--- config.mk ---
export PLATFORM = asap7
export DESIGN_NAME = sys_bridge
export DESIGN_NICKNAME = d
export VERILOG_FILES = /design/src/rtl/bridge_pkg.sv /design/src/rtl/irq_sync.sv /design/src/rtl/sys_bridge.sv
export SDC_FILE = /design/constraint.sdc
export NUM_CORES = 1
export LEC_CHECK = 0
export ABC_AREA = 1
export BUFFER_PORTS_ARGS = -buffer_cell BUFx2_ASAP7_75t_R
export CAP_MARGIN = 30
export CORE_UTILIZATION = 45
export CORNER = TC
export DETAILED_ROUTE_END_ITERATION = 12
export PLACE_DENSITY = 0.75
export SLEW_MARGIN = 15
export SYNTH_ARGS = -nofsm -noshare
export SYNTH_HDL_FRONTEND = slang
export SYNTH_SLANG_ARGS = --single-unit
--- constraint.sdc ---
# times in ps, capacitances in fF
create_clock -name clk -period 440 [get_ports clk]
set_input_delay 22 -clock clk [delete_from_list [all_inputs] [get_ports clk]]
set_output_delay 22 -clock clk [all_outputs]
set_load 5 [all_outputs]
--- src/rtl/bridge_pkg.sv ---
// Shared types and default address map for the CPU-to-slave bridge.
// Slave order: DM, timer, UART, switches, LED, tube, key, unused.
package bridge_pkg;

    typedef enum logic [1:0] {
        ST_IDLE,
        ST_ACCESS,
        ST_WAITS,
        ST_DONE
    } state_t;

    localparam logic [31:0] ERR_RDATA = 32'hFFFF_FFFF;

    localparam logic [31:0] DM_BASE    = 32'h0000_0000;
    localparam logic [31:0] DM_LIMIT   = 32'h0000_1FFF;
    localparam logic [31:0] TMR_BASE   = 32'h0000_7F00;
    localparam logic [31:0] TMR_LIMIT  = 32'h0000_7F0B;
    localparam logic [31:0] UART_BASE  = 32'h0000_7F10;
    localparam logic [31:0] UART_LIMIT = 32'h0000_7F2B;
    localparam logic [31:0] SW_BASE    = 32'h0000_7F2C;
    localparam logic [31:0] SW_LIMIT   = 32'h0000_7F33;
    localparam logic [31:0] LED_BASE   = 32'h0000_7F34;
    localparam logic [31:0] LED_LIMIT  = 32'h0000_7F37;
    localparam logic [31:0] TUBE_BASE  = 32'h0000_7F38;
    localparam logic [31:0] TUBE_LIMIT = 32'h0000_7F3F;
    localparam logic [31:0] KEY_BASE   = 32'h0000_7F40;
    localparam logic [31:0] KEY_LIMIT  = 32'h0000_7F43;

    // Slot 7 has base above limit so it never matches.
    localparam logic [255:0] DEF_BASE = {
        32'hFFFF_FFFF, KEY_BASE, TUBE_BASE, LED_BASE,
        SW_BASE, UART_BASE, TMR_BASE, DM_BASE
    };

    localparam logic [255:0] DEF_LIMIT = {
        32'h0000_0000, KEY_LIMIT, TUBE_LIMIT, LED_LIMIT,
        SW_LIMIT, UART_LIMIT, TMR_LIMIT, DM_LIMIT
    };

    localparam logic [31:0] DEF_WAIT = 32'h0000_0001;

endpackage

--- src/rtl/irq_sync.sv ---
// Two-flop synchroniser for asynchronous device interrupt lines.
module irq_sync #(
    parameter int W = 6
) (
    input  logic         clk,
    input  logic         reset,
    input  logic [W-1:0] i_d,
    output logic [W-1:0] o_q
);

    logic [W-1:0] r_meta;
    logic [W-1:0] r_sync;

    always_ff @(posedge clk or posedge reset) begin
        if (reset) begin
            r_meta <= '0;
            r_sync <= '0;
        end else begin
            r_meta <= i_d;
            r_sync <= r_meta;
        end
    end

    assign o_q = r_sync;

endmodule

--- src/rtl/sys_bridge.sv ---
// Decodes CPU accesses onto N slave windows, sequences wait states
// and returns registered read data with a ready/error handshake.
module sys_bridge
    import bridge_pkg::*;
#(
    parameter int                  N_SLV = 8,
    parameter int                  DW    = 32,
    parameter logic [N_SLV*32-1:0] BASE  = DEF_BASE,
    parameter logic [N_SLV*32-1:0] LIMIT = DEF_LIMIT,
    parameter logic [N_SLV*4-1:0]  WAIT  = DEF_WAIT,
    parameter int                  IRQW  = 6
) (
    input  logic              clk,
    input  logic              reset,
    input  logic              cpu_req,
    input  logic              cpu_we,
    input  logic [31:0]       cpu_addr,
    input  logic [DW-1:0]     cpu_wdata,
    input  logic [DW/8-1:0]   cpu_be,
    output logic              cpu_ready,
    output logic              cpu_err,
    output logic [DW-1:0]     cpu_rdata,
    output logic [31:0]       err_addr,
    output logic [N_SLV-1:0]  slv_sel,
    output logic              slv_we,
    output logic [31:0]       slv_addr,
    output logic [DW-1:0]     slv_wdata,
    output logic [DW/8-1:0]   slv_be,
    input  logic [N_SLV*DW-1:0] slv_rdata,
    input  logic [IRQW-1:0]   dev_irq,
    output logic [IRQW-1:0]   hwint
);

    localparam int IW = (N_SLV > 1) ? $clog2(N_SLV) : 1;

    state_t            r_state;
    logic [3:0]        r_cnt;
    logic [IW-1:0]     r_idx;
    logic              r_we;
    logic              r_ready;
    logic              r_err;
    logic [DW-1:0]     r_rdata;
    logic [31:0]       r_err_addr;
    logic [N_SLV-1:0]  r_sel;
    logic              r_swe;
    logic [31:0]       r_addr;
    logic [DW-1:0]     r_wdata;
    logic [DW/8-1:0]   r_be;

    logic              w_hit;
    logic [N_SLV-1:0]  w_onehot;
    logic [31:0]       w_off;
    logic [3:0]        w_wait;
    logic [IW-1:0]     w_idx;
    logic [DW-1:0]     w_rsel;
    logic              w_last;

    // Descending scan so the lowest matching index overwrites the rest.
    always_comb begin
        w_hit    = 1'b0;
        w_onehot = '0;
        w_off    = '0;
        w_wait   = '0;
        w_idx    = '0;
        for (int i = N_SLV - 1; i >= 0; i--) begin
            if (cpu_addr >= BASE[32*i +: 32] &&
                cpu_addr <= LIMIT[32*i +: 32]) begin
                w_hit       = 1'b1;
                w_onehot    = '0;
                w_onehot[i] = 1'b1;
                w_off       = cpu_addr - BASE[32*i +: 32];
                w_wait      = WAIT[4*i +: 4];
                w_idx       = IW'(i);
            end
        end
    end

    assign w_rsel = slv_rdata[int'(r_idx)*DW +: DW];
    assign w_last = (r_state == ST_ACCESS && r_cnt == 4'd0) ||
                    (r_state == ST_WAITS  && r_cnt == 4'd1);

    always_ff @(posedge clk or posedge reset) begin
        if (reset) begin
            r_state    <= ST_IDLE;
            r_cnt      <= '0;
            r_idx      <= '0;
            r_we       <= 1'b0;
            r_ready    <= 1'b0;
            r_err      <= 1'b0;
            r_rdata    <= '0;
            r_err_addr <= '0;
            r_sel      <= '0;
            r_swe      <= 1'b0;
            r_addr     <= '0;
            r_wdata    <= '0;
            r_be       <= '0;
        end else begin
            r_sel   <= '0;
            r_swe   <= 1'b0;
            r_ready <= 1'b0;
            r_err   <= 1'b0;
            unique case (r_state)
                ST_IDLE: begin
                    if (cpu_req) begin
                        r_we    <= cpu_we;
                        r_wdata <= cpu_wdata;
                        r_be    <= cpu_be;
                        if (w_hit) begin
                            r_state <= ST_ACCESS;
                            r_sel   <= w_onehot;
                            r_swe   <= cpu_we;
                            r_addr  <= w_off;
                            r_cnt   <= w_wait;
                            r_idx   <= w_idx;
                        end else begin
                            r_state    <= ST_DONE;
                            r_ready    <= 1'b1;
                            r_err      <= 1'b1;
                            r_rdata    <= DW'(ERR_RDATA);
                            r_err_addr <= cpu_addr;
                        end
                    end
                end
                ST_ACCESS, ST_WAITS: begin
                    if (r_state == ST_WAITS)
                        r_cnt <= r_cnt - 4'd1;
                    if (w_last) begin
                        r_state <= ST_DONE;
                        r_ready <= 1'b1;
                        if (!r_we)
                            r_rdata <= w_rsel;
                    end else begin
                        r_state <= ST_WAITS;
                    end
                end
                ST_DONE: r_state <= ST_IDLE;
            endcase
        end
    end

    assign cpu_ready = r_ready;
    assign cpu_err   = r_err;
    assign cpu_rdata = r_rdata;
    assign err_addr  = r_err_addr;
    assign slv_sel   = r_sel;
    assign slv_we    = r_swe;
    assign slv_addr  = r_addr;
    assign slv_wdata = r_wdata;
    assign slv_be    = r_be;

    irq_sync #(.W(IRQW)) u_irq_sync (
        .clk   (clk),
        .reset (reset),
        .i_d   (dev_irq),
        .o_q   (hwint)
    );

endmodule

# ---- After elaboration in Yosys (flattened, before gate mapping)
# Index checks and enable logic that the tools add are counted.
dict set report op_classes {
  order_cmp 15
  add_sub_neg 8
  mux 57
  n_eq_ne 10
  n_bitwise 1
  shift 1
  reduce_logical 19
}
# op count
set op_table {}
lappend op_table {{$mux W32} 12}
lappend op_table {{$shiftx A256 B9 Y32} 1}
lappend op_table {{$ge A32 B15 Y1 const B} 6}
lappend op_table {{$le A32 B15 Y1 const B} 6}
lappend op_table {{$sub A32 B15 Y32 const B} 6}
lappend op_table {{$mux W8} 11}
lappend op_table {{$pmux W32 S2} 1}
lappend op_table {{$ge A32 B32 Y1 const B} 1}
lappend op_table {{$le A32 B1 Y1 const B} 1}
lappend op_table {{$le A32 B13 Y1 const B} 1}
lappend op_table {{$sub A32 B32 Y32 const B} 1}
lappend op_table {{$mux W3} 8}
lappend op_table {{$mux W1} 17}
lappend op_table {{$mux W4} 3}
lappend op_table {{$ne A2 B2 Y1 const B} 6}
lappend op_table {{$logic_and A1 B1 Y1} 9}
lappend op_table {{$pmux W4 S2} 1}
lappend op_table {{$pmux W2 S3} 1}
lappend op_table {{$reduce_and A3 Y1} 2}
lappend op_table {{$reduce_and A5 Y1} 1}
lappend op_table {{$eq A2 B2 Y1 const B} 2}
lappend op_table {{$eq A4 B1 Y1 const B} 1}
lappend op_table {{$logic_not A4 Y1} 1}
lappend op_table {{$mux W2} 2}
lappend op_table {{other kinds (10)} 10}
dict set report totals {
  input_bits 334
  reg_bits 165
  out_inout_bits 149
}

# ---- Depth between registers and ports, before layout
# Gate-level depths: netlist (run 1).
dict set report depth {
  depth_word 13
  ltp_mapped 15
  ltp_nobuf 12
}

# ---- Hierarchy
# Synthesis (run 1) repeated with hierarchy kept, for this count alone.
dict set report hier_totals {
  cells_unflattened 1216
  area_unflattened_um2 156.225
}
# module cells_each n_inst area_per_inst_um2 seq_area_each_um2
set modules_own_cells {}
lappend modules_own_cells {sys_bridge 1190 1 150.684 50.418}
lappend modules_own_cells {irq_sync 26 1 5.540 4.549}

# ---- Least setup slack after synthesis (run 1)
# No wires, ideal clock.
dict set report synth_path {
  path_kind {register to register}
  from {register r_cnt[0]}
  to {register r_rdata[0] (netlist: cpu_rdata[0])}
  path_stages_with_launch 12
  arrival_time_ps 320.4
  synth_period_minus_slack_ps 342.8
  path_slack_ps 97.2
  n_path_buf 2
  path_cell_list {DFFASRHQNx1 > INVx1 > NAND2x1 > OA22x2 > OR3x1 > INVx1 > OAI21x1 > BUFx2 > INVx1 > BUFx2 > AOI21x1 > NOR2x1}
}
dict set report synth_via {
  elab_chain_len 5
  word_cells_on_any_way 7
  classes_between {2 x eq/ne; 5 x reduce/logical}
}
# element line_no
set synth_lines {}
lappend synth_lines {{from (decl)} sys_bridge.sv:37} ;# logic [3:0] r_cnt;
lappend synth_lines {{from (signal assigned)} sys_bridge.sv:113} ;# r_cnt <= w_wait;
lappend synth_lines {{from (signal assigned)} sys_bridge.sv:126} ;# r_cnt <= r_cnt - 4'd1;
lappend synth_lines {{$eq A4 B1 Y1 or $logic_not A4 Y1 (tied branches)} {sys_bridge.sv:80, sys_bridge.sv:79}}
lappend synth_lines {{$logic_and A1 B1 Y1, on equally long branches} {sys_bridge.sv:80, sys_bridge.sv:79}}
lappend synth_lines {{$logic_or A1 B1 Y1 (*)} sys_bridge.sv:79} ;# assign w_last = (r_state == ST_ACCESS && r_cnt == 4'd0) ||
lappend synth_lines {{$ne A2 B2 Y1 (no source line) (*)} -}
lappend synth_lines {{$reduce_and A5 Y1 (no source line) (*)} -}
lappend synth_lines {{to (signal assigned)} sys_bridge.sv:119} ;# r_rdata <= DW'(ERR_RDATA);
lappend synth_lines {{to (signal assigned)} sys_bridge.sv:131} ;# r_rdata <= w_rsel;
lappend synth_lines {{to (decl)} sys_bridge.sv:42} ;# logic [DW-1:0] r_rdata;
# Mark *: on every way between the ends. The rest lies on a longest branch, timed or not.
# A chain may end at the register's enable or synchronous reset.

# ---- Final worst setup path (run 1)
dict set report layout_path {
  from {register r_idx[0]}
  to {register r_rdata[27] (netlist: cpu_rdata[27])}
}
dict set report layout_via {
  elab_chain_len 4
}
# element line_no
set layout_lines {}
lappend layout_lines {{from (decl)} sys_bridge.sv:38} ;# logic [IW-1:0] r_idx;
lappend layout_lines {{from (signal assigned)} sys_bridge.sv:114} ;# r_idx <= w_idx;
lappend layout_lines {{$shiftx A256 B9 Y32} sys_bridge.sv:78} ;# assign w_rsel = slv_rdata[int'(r_idx)*DW +: DW];
lappend layout_lines {{$mux W32} sys_bridge.sv:130} ;# if (!r_we)
lappend layout_lines {{$mux W32} sys_bridge.sv:127} ;# if (w_last) begin
lappend layout_lines {{$pmux W32 S2} sys_bridge.sv:102} ;# unique case (r_state)
# Every way passes these cells. The select of a mux whose other input is x is not followed.

==> flow_summary_export.csv, run 1 <==
group,metric,value,unit
clock_tree,cts_tree,"done",
routing,vias,13600,
layout,fill_cells,1638,
logic_synthesis,yosysSeqAreaShare,0.371,
layout,area_delta_synth_final,41.6,%
status,violations,"max-slew violations",
clock_tree,cts_resized,0,
timing,worst_slew_pin_slew,355,ps
layout,finalInstanceArea,210,um2
routing,ant_nets,0,
routing,first_pass_iters,4,
timing,maxSlewHeadroom,-0.109,
critical_path,path_cells,"BUFx6f, OA21x2, OA21x2, OA21x2, OR3x1, NOR3x1, NOR2x1",
timing,clock.fmax,2460,MHz
power,ir_drop,4.55,mV
floorplanning,die-height,20.2,um
flow_run,maxCapViolations,0,
global_routing,gr-total-overflow,0,
routing,wl_per_cell,2.14,um
timing,min_period_over_period,0.925,
critical_path,slowest_delay,70,ps
critical_path,critPathSlowestCell,"DFFASRHQNx1",
floorplanning,start_util,0.460,
place,placed_area,187,um2
timing,finalSetupViolCount,0,
layout,seq_area,55.0,um2
clock_tree,clk_path_buf_depth,2,
clock_tree,clk_latency,85,ps
timing,post-route-min-period,407,ps
clock_tree,clkTransAtPathRegs,16,ps
layout,antenna_cells,0,
clock_tree,cts_hold_buf,237,
logic_synthesis,yosysWarnings,1,
place,routabilityCongestion,0.598,
floorplanning,placementRows,66,
timing,final-max-slew-violation-count,46,
critical_path,arrival,470,ps
timing,hold_viol,0,
critical_path,crit_required,503,ps
timing,tns,0,ps
layout,drive_gt1_frac,0.554,
logic_synthesis,synthCells,1178,
clock_tree,root_buffer,"BUFx4",
routing,drc,0,
floorplanning,core,322,um2
status,status,"finished, violations left",
clock_tree,h-tree-depth,4,
logic_synthesis,synthFlopType,"DFFASRHQNx1",
critical_path,crit_family,"compound AO/OA/AOI/OAI gates",
floorplanning,io-pin-count,483,
floorplanning,die_area,406,um2
logic_synthesis,yosysUniqueCellTypes,30,
global_routing,grt_util_all_layers,0.134,
logic_synthesis,syn_area,148,um2
logic_synthesis,syn_avg_cell_area,0.126,um2
critical_path,critPathMaxFanout,129,
global_routing,grt_pass1_vias,13300,
layout,multi_input_area,77.2,um2
global_routing,grt_pass1_wl,6.94,mm
routing,drt-total-wl,4.53,mm
power,power_density,10600,nW/um2
worst_hold_path,hp-class,"input pin to asynchronous set/reset pin",
clock_tree,clock-sinks,145,
floorplanning,die_w,20.2,um
routing,avgViaCountPerCell,6.42,
global_routing,grt_max_degree,130,
critical_path,criticalPathCategory,"register to register",
critical_path,start_kind,"register",
timing,rsz0062_at_grt,"no",
critical_path,startpoint,"r_idx[0]",
critical_path,cp_num_buf_inv,1,
logic_synthesis,async_reset_ff_frac,1.00,
logic_synthesis,ys_seq_elements,145,
power,power,2.21,mW
critical_path,r2r-start,"r_idx[0]",
clock_tree,numCtsBuffers,17,
layout,fin_nets,2308,
routing,dr.first_iter.drc_count,285,
power,p_leak,176,nW
place,hpwl,3.26,mm
timing,fin_skew,6.47,ps
clock_tree,cts_setup_buffers,0,
critical_path,crit_top_cell,"OA21x2",
critical_path,cp-end-kind,"register",
place,port_buffers,462,
## sequential cells by signal, indices dropped and copies added, names as in the netlist
| register | count |
|---|---|
| u_irq_sync.r_meta | 6 |
| r_cnt | 4 |
| slv_sel | 7 |
| r_state | 2 |
| u_irq_sync.o_q | 6 |
| cpu_rdata | 32 |
| slv_we | 1 |
| cpu_err | 1 |
| slv_be | 4 |
| err_addr | 32 |
| cpu_ready | 1 |
| slv_wdata | 32 |
| r_idx | 3 |
| slv_addr | 13 |
| r_we | 1 |
## tightest hold or removal path, stage by stage
cell	delay, ps
BUFx2	15
BUFx2	17
BUFx2	20
INVx4	53
## synthesized netlist by cell type (3+ instances only)
library cell,number,area [um2]
OA21x2,323,33.0
NOR2x2,3,0.437
AOI21x1,40,4.67
INVx1,167,7.30
BUFx3,6,0.525
OR3x1,35,3.06
BUFx2,88,6.42
AND3x1,14,1.22
AND2x2,10,0.875
OAI21x1,49,5.72
NAND3x1,6,0.962
BUFx4f,5,0.583
NAND2x2,5,0.729
NOR3x1,34,5.45
AO21x1,47,4.11
DFFASRHQNx1,145,55.0
NOR2x1,114,9.97
NAND2x1,70,6.12
BUFx6f,3,0.437
## layer usage
layer / track usage / wire length, um / vias up
M1: - / - / 5257
M3: 0.269 / 2150 / 1041
M2: 0.265 / 1420 / 7013
M6: 0 / 0 / 0
M4: 0.0677 / 638 / 285
M5: 0.0553 / 315 / 2
M7: 0 / 0 / -
## kinds of logic (layout without fill, tap and decap cells)
| group | Yosys count | in the layout | synth area share |
|---|---|---|---|
| other | 2 | 165 | 0.000590 |
| buffers and inverters | 274 | 920 | 0.108 |
| AO/OA/AOI/OAI | 463 | 463 | 0.324 |
| flip-flops | 145 | 145 | 0.371 |
| AND/OR/NAND/NOR | 294 | 294 | 0.197 |
## worst paths after layout
path | end | slack (ps) | cells past startpoint
max reg2reg | cpu_rdata[27] | 33 | 7
max | cpu_rdata[27] | 33 | 7
min | u_irq_sync.o_q[0] | 3 | 4
max in group asynchronous | slv_addr[8] | 271 | 5
min in group clk | slv_addr[4] | 4 | 5
min reg2reg | u_irq_sync.o_q[5] | 43 | 1
## power by group
part	leakage, nW	internal, mW	switching [mW]
clock network	6.85	0.185	0.171
logic	144	0.472	0.739
registers	25.3	0.557	0.0902
## cells in the final DEF, fill, tap and decap left out, types with 2 or more instances in the layout
| master | instances |
|---|---|
| BUFx2 | 700 |
| OA21x2 | 323 |
| INVx1 | 163 |
| DFFASRHQNx1 | 145 |
| TIEHIx1 | 145 |
| NOR2x1 | 114 |
| NAND2x1 | 70 |
| OAI21x1 | 49 |
| AO21x1 | 47 |
| AOI21x1 | 40 |
| OR3x1 | 35 |
| NOR3x1 | 34 |
| TIELOx1 | 20 |
| BUFx10 | 17 |
| AND3x1 | 14 |
| AND2x2 | 10 |
| BUFx3 | 9 |
| BUFx6f | 8 |
| INVx3 | 7 |
| NAND3x1 | 6 |
| NAND2x2 | 5 |
| INVx4 | 4 |
| NOR2x2 | 3 |
| INVx2 | 3 |
| OAI22x1 | 2 |
| INVx6 | 2 |
| CKINVDCx5p33 | 2 |
## stage by stage
stage	std cells	util	hold WS, ps	setup WS [ps]
after CTS	2119	0.651	0.240	51.7
after detailed placement	1850	0.581	27.5	36.9
final	2119	0.651	3.42	32.8
after global routing	2119	0.651	0.416	31.5
after floorplan	1341	-	11.6	25.4
after global placement	1850	0.581	27.4	43.7
## layout make-up
class                   count  area share
tie cells                 165      0.0344
repair buffers            718       0.255
well taps                 132      0.0183
flip-flops and latches    145       0.262
clock buffers              19      0.0172
inverters                 170      0.0363
multi-input cells         757       0.368
clock inverters            13     0.00896
No activity file was read; power rests on OpenSTA's default activity.
==> inputs of run 2 (changes only) <==
--- a/config.mk
+++ b/config.mk
@@ -10,9 +10,12 @@
 export CAP_MARGIN = 30
 export CORE_UTILIZATION = 45
 export CORNER = TC
+export CTS_CLUSTER_SIZE = 14
 export DETAILED_ROUTE_END_ITERATION = 12
 export PLACE_DENSITY = 0.75
 export SLEW_MARGIN = 15
 export SYNTH_ARGS = -nofsm -noshare
 export SYNTH_HDL_FRONTEND = slang
+export SYNTH_HIERARCHICAL = 1
+export SYNTH_MINIMUM_KEEP_SIZE = 0
 export SYNTH_SLANG_ARGS = --single-unit
==> run 2 against run 1 <==
  * The run now ends clean
  * Via count grew 3.3%
  * Critical path depth grew 1
  * First-iteration DRC count grew 14%
  * Combinational power grew 6%
  * Cell area grew 3.2%
  * Sequential cell count is the same
  * Synthesized area grew 5.4%
  * Worst setup slack gained 11 ps
  * Maximum frequency grew 2.7%
  * Largest cell class unchanged
  * Largest power group unchanged
==> flow_summary_export.csv, run 2 <==
group,metric,value,unit
clock_tree,numCtsBuffers,17,
routing,vias,14100,
routing,first_pass_iters,4,
routing,dr.first_iter.drc_count,326,
power,p_leak,183,nW
routing,drc,0,
worst_hold_path,hp-class,"input pin to register",
timing,finalSetupViolCount,0,
layout,antenna_cells,0,
power,ir_drop,4.27,mV
logic_synthesis,yosysUniqueCellTypes,30,
critical_path,cp-end-kind,"register",
layout,fill_cells,1721,
worst_hold_path,hold_path_end,"err_addr[15]",
status,status,"finished, final reports clean",
power,power,2.24,mW
place,hpwl,3.41,mm
timing,min_period_over_period,0.901,
critical_path,r2r-start,"r_state[1]",
clock_tree,clock-sinks,145,
logic_synthesis,async_reset_ff_frac,1.00,
logic_synthesis,synthFlopType,"DFFASRHQNx1",
timing,hold_viol,0,
flow_run,maxCapViolations,0,
layout,fin_nets,2348,
layout,layout_commonest_cell,"BUFx2",
place,port_buffers,462,
logic_synthesis,yosysMostFrequentCell,"OA21x2",
routing,wl_m3,2.15,mm
floorplanning,core,341,um2
timing,tns,0,ps
layout,drive_gt1_frac,0.583,
global_routing,gr-total-overflow,0,
logic_synthesis,synthTopCellsByCount,"329 x OA21x2, 154 x INVx1, 145 x DFFASRHQNx1",
logic_synthesis,ys_seq_elements,145,
timing,post-route-min-period,396,ps
critical_path,reg2reg_to,"cpu_rdata[4]",
critical_path,reg2regPathDepth,8,
routing,routed-wl-m4,661,um
routing,ant_nets,0,
logic_synthesis,syn_avg_cell_area,0.128,um2
floorplanning,io-pin-count,483,
global_routing,grt_pass1_vias,13700,
floorplanning,die_w,20.6,um
routing,wl_per_cell,2.14,um
layout,fin_cells,2162,
critical_path,rrSetupSlack,44,ps
clock_tree,cts_resized,0,
clock_tree,clk_latency,84,ps
critical_path,criticalPathCategory,"register to register",
routing,avgViaCountPerCell,6.50,
worst_hold_path,hp-start,"cpu_addr[15]",
logic_synthesis,synth_area_leaders,"DFFASRHQNx1 35%, OA21x2 21%, NOR2x1 4.9%, NAND2x1 4.8%, AOI21x1 4.6%",
place,routabilityCongestion,0.591,
place,dp_cells,1894,
global_routing,grt_pass1_wl,7.10,mm
timing,worst_slew_pin_slew,315,ps
critical_path,critPathMaxFanout,36,
critical_path,start_kind,"register",
floorplanning,placementRows,68,
clock_tree,cts_hold_buf,237,
logic_synthesis,yosys.area.top_type_share,0.352,
clock_tree,cts_setup_buffers,0,
clock_tree,h-tree-depth,4,
layout,final_cell_mix,"703 x BUFx2, 329 x OA21x2, 150 x INVx1",
timing,maxSlewHeadroom,0.0150,
logic_synthesis,yosysWarnings,33,
critical_path,crit_required,505,ps
global_routing,grt_max_degree,129,
timing,final-max-slew-violation-count,0,
clock_tree,clkTransAtPathRegs,15,ps
floorplanning,die_area,426,um2
layout,area_delta_synth_final,38.7,%
power,power_density,10300,nW/um2
global_routing,grt_util_all_layers,0.131,
clock_tree,clk_path_buf_depth,2,
timing,rsz0062_at_grt,"no",
critical_path,arrival,461,ps
clock_tree,root_buffer,"BUFx4",
clock_tree,cts_tree,"done",
timing,clock.fmax,2520,MHz
logic_synthesis,synth_largest_area_cell,"DFFASRHQNx1",
floorplanning,die-height,20.6,um
routing,drt-m2-wl,1.50,mm
logic_synthesis,syn_area,156,um2
logic_synthesis,synthCells,1216,
worst_hold_path,min_delay_path_depth,5,
logic_synthesis,yosysSeqAreaShare,0.352,
floorplanning,start_util,0.458,
routing,drt-total-wl,4.62,mm
timing,fin_skew,5.57,ps
[run 2: worst max-delay path by stage]
| stage | from | endpoint | slack (ps) | depth (start not counted) |
|---|---|---|---|---|
| 2_1_floorplan | reset | cpu_err | 59 | 1 |
| 3_3_place_gp | cpu_addr[30] | cpu_rdata[11] | 55 | 13 |
| 3_5_place_dp | cpu_addr[30] | cpu_rdata[16] | 49 | 13 |
| 4_1_cts | r_state[1] | cpu_rdata[13] | 54 | 8 |
| 5_1_grt | r_state[1] | cpu_rdata[31] | 35 | 8 |
| 6_report | r_state[1] | cpu_rdata[4] | 44 | 8 |
[run 2: power by group]
group / internal [mW] / leakage [nW] / total, mW / switching (mW)
combinational: 0.501 / 151 / 1.28 / 0.783
clock: 0.191 / 6.57 / 0.344 / 0.153
sequential: 0.550 / 25.5 / 0.615 / 0.0649
[run 2: area by class of cell]
type                    instances  area [um2]  area share
clock buffers                  23        4.01      0.0185
tie cells                     165        7.22      0.0333
multi-input cells             791        83.5       0.385
inverters                     171        8.14      0.0376
repair buffers                723        54.2       0.250
clock inverters                 8       0.685     0.00316
well taps                     136        3.97      0.0183
flip-flops and latches        145        55.0       0.254
[run 2: cell families (layout without fill, tap and decap cells)]
group                  Yosys count  after routing  share of synthesized area
AOI/OAI and AO/OA              460            460                      0.305
buffers and inverters          277            925                      0.113
DFF                            145            145                      0.352
other                            3            165                   0.000840
and+or+nand+nor                331            331                      0.229
[run 2: metal layers]
layer,up-vias,GRT usage,part of all wire
M1,5359,-,-
M2,7256,0.274,0.32
M3,1160,0.252,0.46
M4,275,0.0616,0.14
M5,0,0.0561,0.067
M6,0,0,0
M7,-,0,0
[run 2: metrics by stage]
| stage | hold WS, ps | setup slack, ps | instance area, um2 | utilization |
|---|---|---|---|---|
| after floorplan | 9.13 | 59.4 | 163 | - |
| after global placement | 27.8 | 55.4 | 194 | 0.568 |
| after detailed placement | 27.8 | 49.3 | 195 | 0.571 |
| after CTS | 1.81 | 53.6 | 217 | 0.635 |
| after global routing | 1.65 | 34.6 | 217 | 0.635 |
| final | 7.04 | 43.7 | 217 | 0.635 |
[run 2: worst max-delay path, cell delays in order (launching register included)]
cell and delay [ps]:
DFFASRHQNx1 63, INVx1 17, OR2x2 27, AND2x2 22, BUFx3 41, OAI21x1 34
BUFx3 66, NOR3x1 52, NOR2x2 15
==> inputs of run 3 (changes only) <==
--- a/config.mk
+++ b/config.mk
@@ -8,6 +8,7 @@
 export ABC_AREA = 1
 export BUFFER_PORTS_ARGS = -buffer_cell BUFx2_ASAP7_75t_R
 export CAP_MARGIN = 30
+export CORE_ASPECT_RATIO = 1.2
 export CORE_UTILIZATION = 45
 export CORNER = TC
 export CTS_CLUSTER_SIZE = 14
==> run 3 against run 2 <==
  * First-iteration DRC count decreased by 35%
  * Power up 0.99%
  * Clock power increased by 5%
  * Utilization fell by 0.11 points
  * Combinational power about the same
  * Final cell count grew 0.83%
  * Via count rose by 0.38%
  * Clock skew rose by 0.14 ps
  * Global-route usage increased by 0.089 points
  * Largest cell class unchanged
  * Highest routed layer unchanged
==> flow_summary_export.csv, run 3 (synthesis gave the netlist of run 2 again) <==
group,metric,value,unit
status,status,"finished, final reports clean",
clock_tree,root_buffer,"BUFx4",
layout,area_delta_synth_final,39.4,%
floorplanning,io-pin-count,483,
critical_path,cp-end-kind,"register",
floorplanning,die_area,426,um2
global_routing,gr-total-overflow,0,
power,p_leak,184,nW
timing,whs,5.75,ps
routing,vias,14100,
routing,first_pass_iters,4,
timing,tns,0,ps
routing,avgViaCountPerCell,6.47,
routing,ant_nets,0,
timing,post-route-min-period,401,ps
clock_tree,cts_resized,0,
timing,fin_skew,5.71,ps
flow_run,maxCapViolations,0,
global_routing,grt_max_degree,134,
layout,drive_gt1_frac,0.584,
clock_tree,clock-sinks,145,
clock_tree,h-tree-depth,4,
timing,rsz0062_at_grt,"no",
timing,min_period_over_period,0.912,
timing,hold_viol,0,
timing,maxSlewHeadroom,0.130,
layout,multi_input_area,83.5,um2
routing,dr.first_iter.drc_count,211,
timing,finalSetupViolCount,0,
routing,wl_per_cell,2.15,um
layout,antenna_cells,0,
floorplanning,die_w,19.0,um
layout,fill_cells,1713,
layout,fin_cells,2180,
timing,clock.fmax,2490,MHz
timing,final-max-slew-violation-count,0,
clock_tree,clk_latency,86,ps
place,port_buffers,462,
floorplanning,placementRows,75,
place,hpwl,3.33,mm
critical_path,arrival,467,ps
critical_path,criticalPathCategory,"register to register",
clock_tree,clk_path_buf_depth,2,
clock_tree,clkTransAtPathRegs,18,ps
clock_tree,numCtsBuffers,17,
critical_path,crit_required,505,ps
global_routing,grt_util_all_layers,0.132,
critical_path,critPathMaxFanout,32,
layout,utilization,0.634,
power,ir_drop,5.51,mV
clock_tree,cts_tree,"done",
place,routabilityCongestion,0.583,
layout,final_cell_mix,"706 x BUFx2, 329 x OA21x2, 150 x INVx1",
global_routing,grt_pass1_vias,13600,
place,dp_cells,1907,
routing,drc,0,
timing,worst_slew_pin_slew,278,ps
layout,fin_nets,2351,
worst_hold_path,hp-class,"input pin to register",
global_routing,grt_pass1_wl,7.15,mm
layout,layout_commonest_cell,"BUFx2",
routing,drt-total-wl,4.68,mm
power,power_density,10400,nW/um2
layout,seq_area,55.0,um2
critical_path,start_kind,"register",
floorplanning,core,343,um2
floorplanning,start_util,0.455,
floorplanning,die-height,22.4,um
[run 3: cell types whose count changed in the layout (fill, tap and decap cells not counted)]
cell,delta
BUFx6f,-1
INVx4,-1
BUFx8,+1
BUFx3,-1
BUFx10,+3
BUFx2,+3
[run 3: critical path: stages, from the launching register on]
cell	delay [ps]
DFFASRHQNx1	65
INVx1	20
OR2x2	24
AND2x2	44
INVx1	29
AO21x1	31
OAI21x1	12
BUFx3	76
NOR3x1	48
NOR2x2	16
[run 3: path summary, 6_finish.rpt]
path	cells after the start	slack, ps	from	endpoint
min in group asynchronous	6	16	reset	slv_wdata[8]
min	5	6	cpu_be[2]	slv_be[2]
max in group asynchronous	7	280	reset	slv_addr[1]
max	9	39	r_state[1]	cpu_rdata[7]
min reg2reg	1	47	u_irq_sync/r_meta[0]	u_irq_sync/o_q[0]
max reg2reg	9	39	r_state[1]	cpu_rdata[7]
[run 3: layout make-up]
type / count / share of cell area
sequential: 145 / 0.252
clock buffer: 25 / 0.0202
clock inverter: 7 / 0.00275
inverter: 171 / 0.0374
multi-input combinational: 791 / 0.384
tie: 165 / 0.0331
tap: 150 / 0.0201
timing repair buffer: 726 / 0.251
[run 3: where the power goes]
part           internal (mW)  switching [mW]  total (mW)
clock network          0.207           0.155       0.362
logic                  0.498           0.787        1.28
registers              0.550          0.0672       0.617
total                   1.25            1.01        2.26
[run 3: timing repair]
item / in CTS / in global routing
hold buffers: 240 / 0
hold endpoints to repair: 234 / 0
endpoints found under the setup margin: 0 / 0
setup buffers: 0 / 0
[run 3: through the flow]
step,power (mW),setup slack (ps),cell area (um2)
final,2.26,38.6,218
after global placement,1.78,53.1,195
after global routing,2.34,23.7,218
after floorplan,1.53,59.4,163
after detailed placement,1.80,44.4,195
after CTS,2.25,43.1,217
[run 3: layer usage]
metal,GRT usage,share of wire,wire length (um),up-vias
M7,0,0,0,-
M6,0,0,0,0
M5,0.0447,0.048,227,0
M4,0.0686,0.15,724,209
M3,0.263,0.48,2230,1175
M2,0.271,0.32,1500,7353
M1,-,-,-,5366
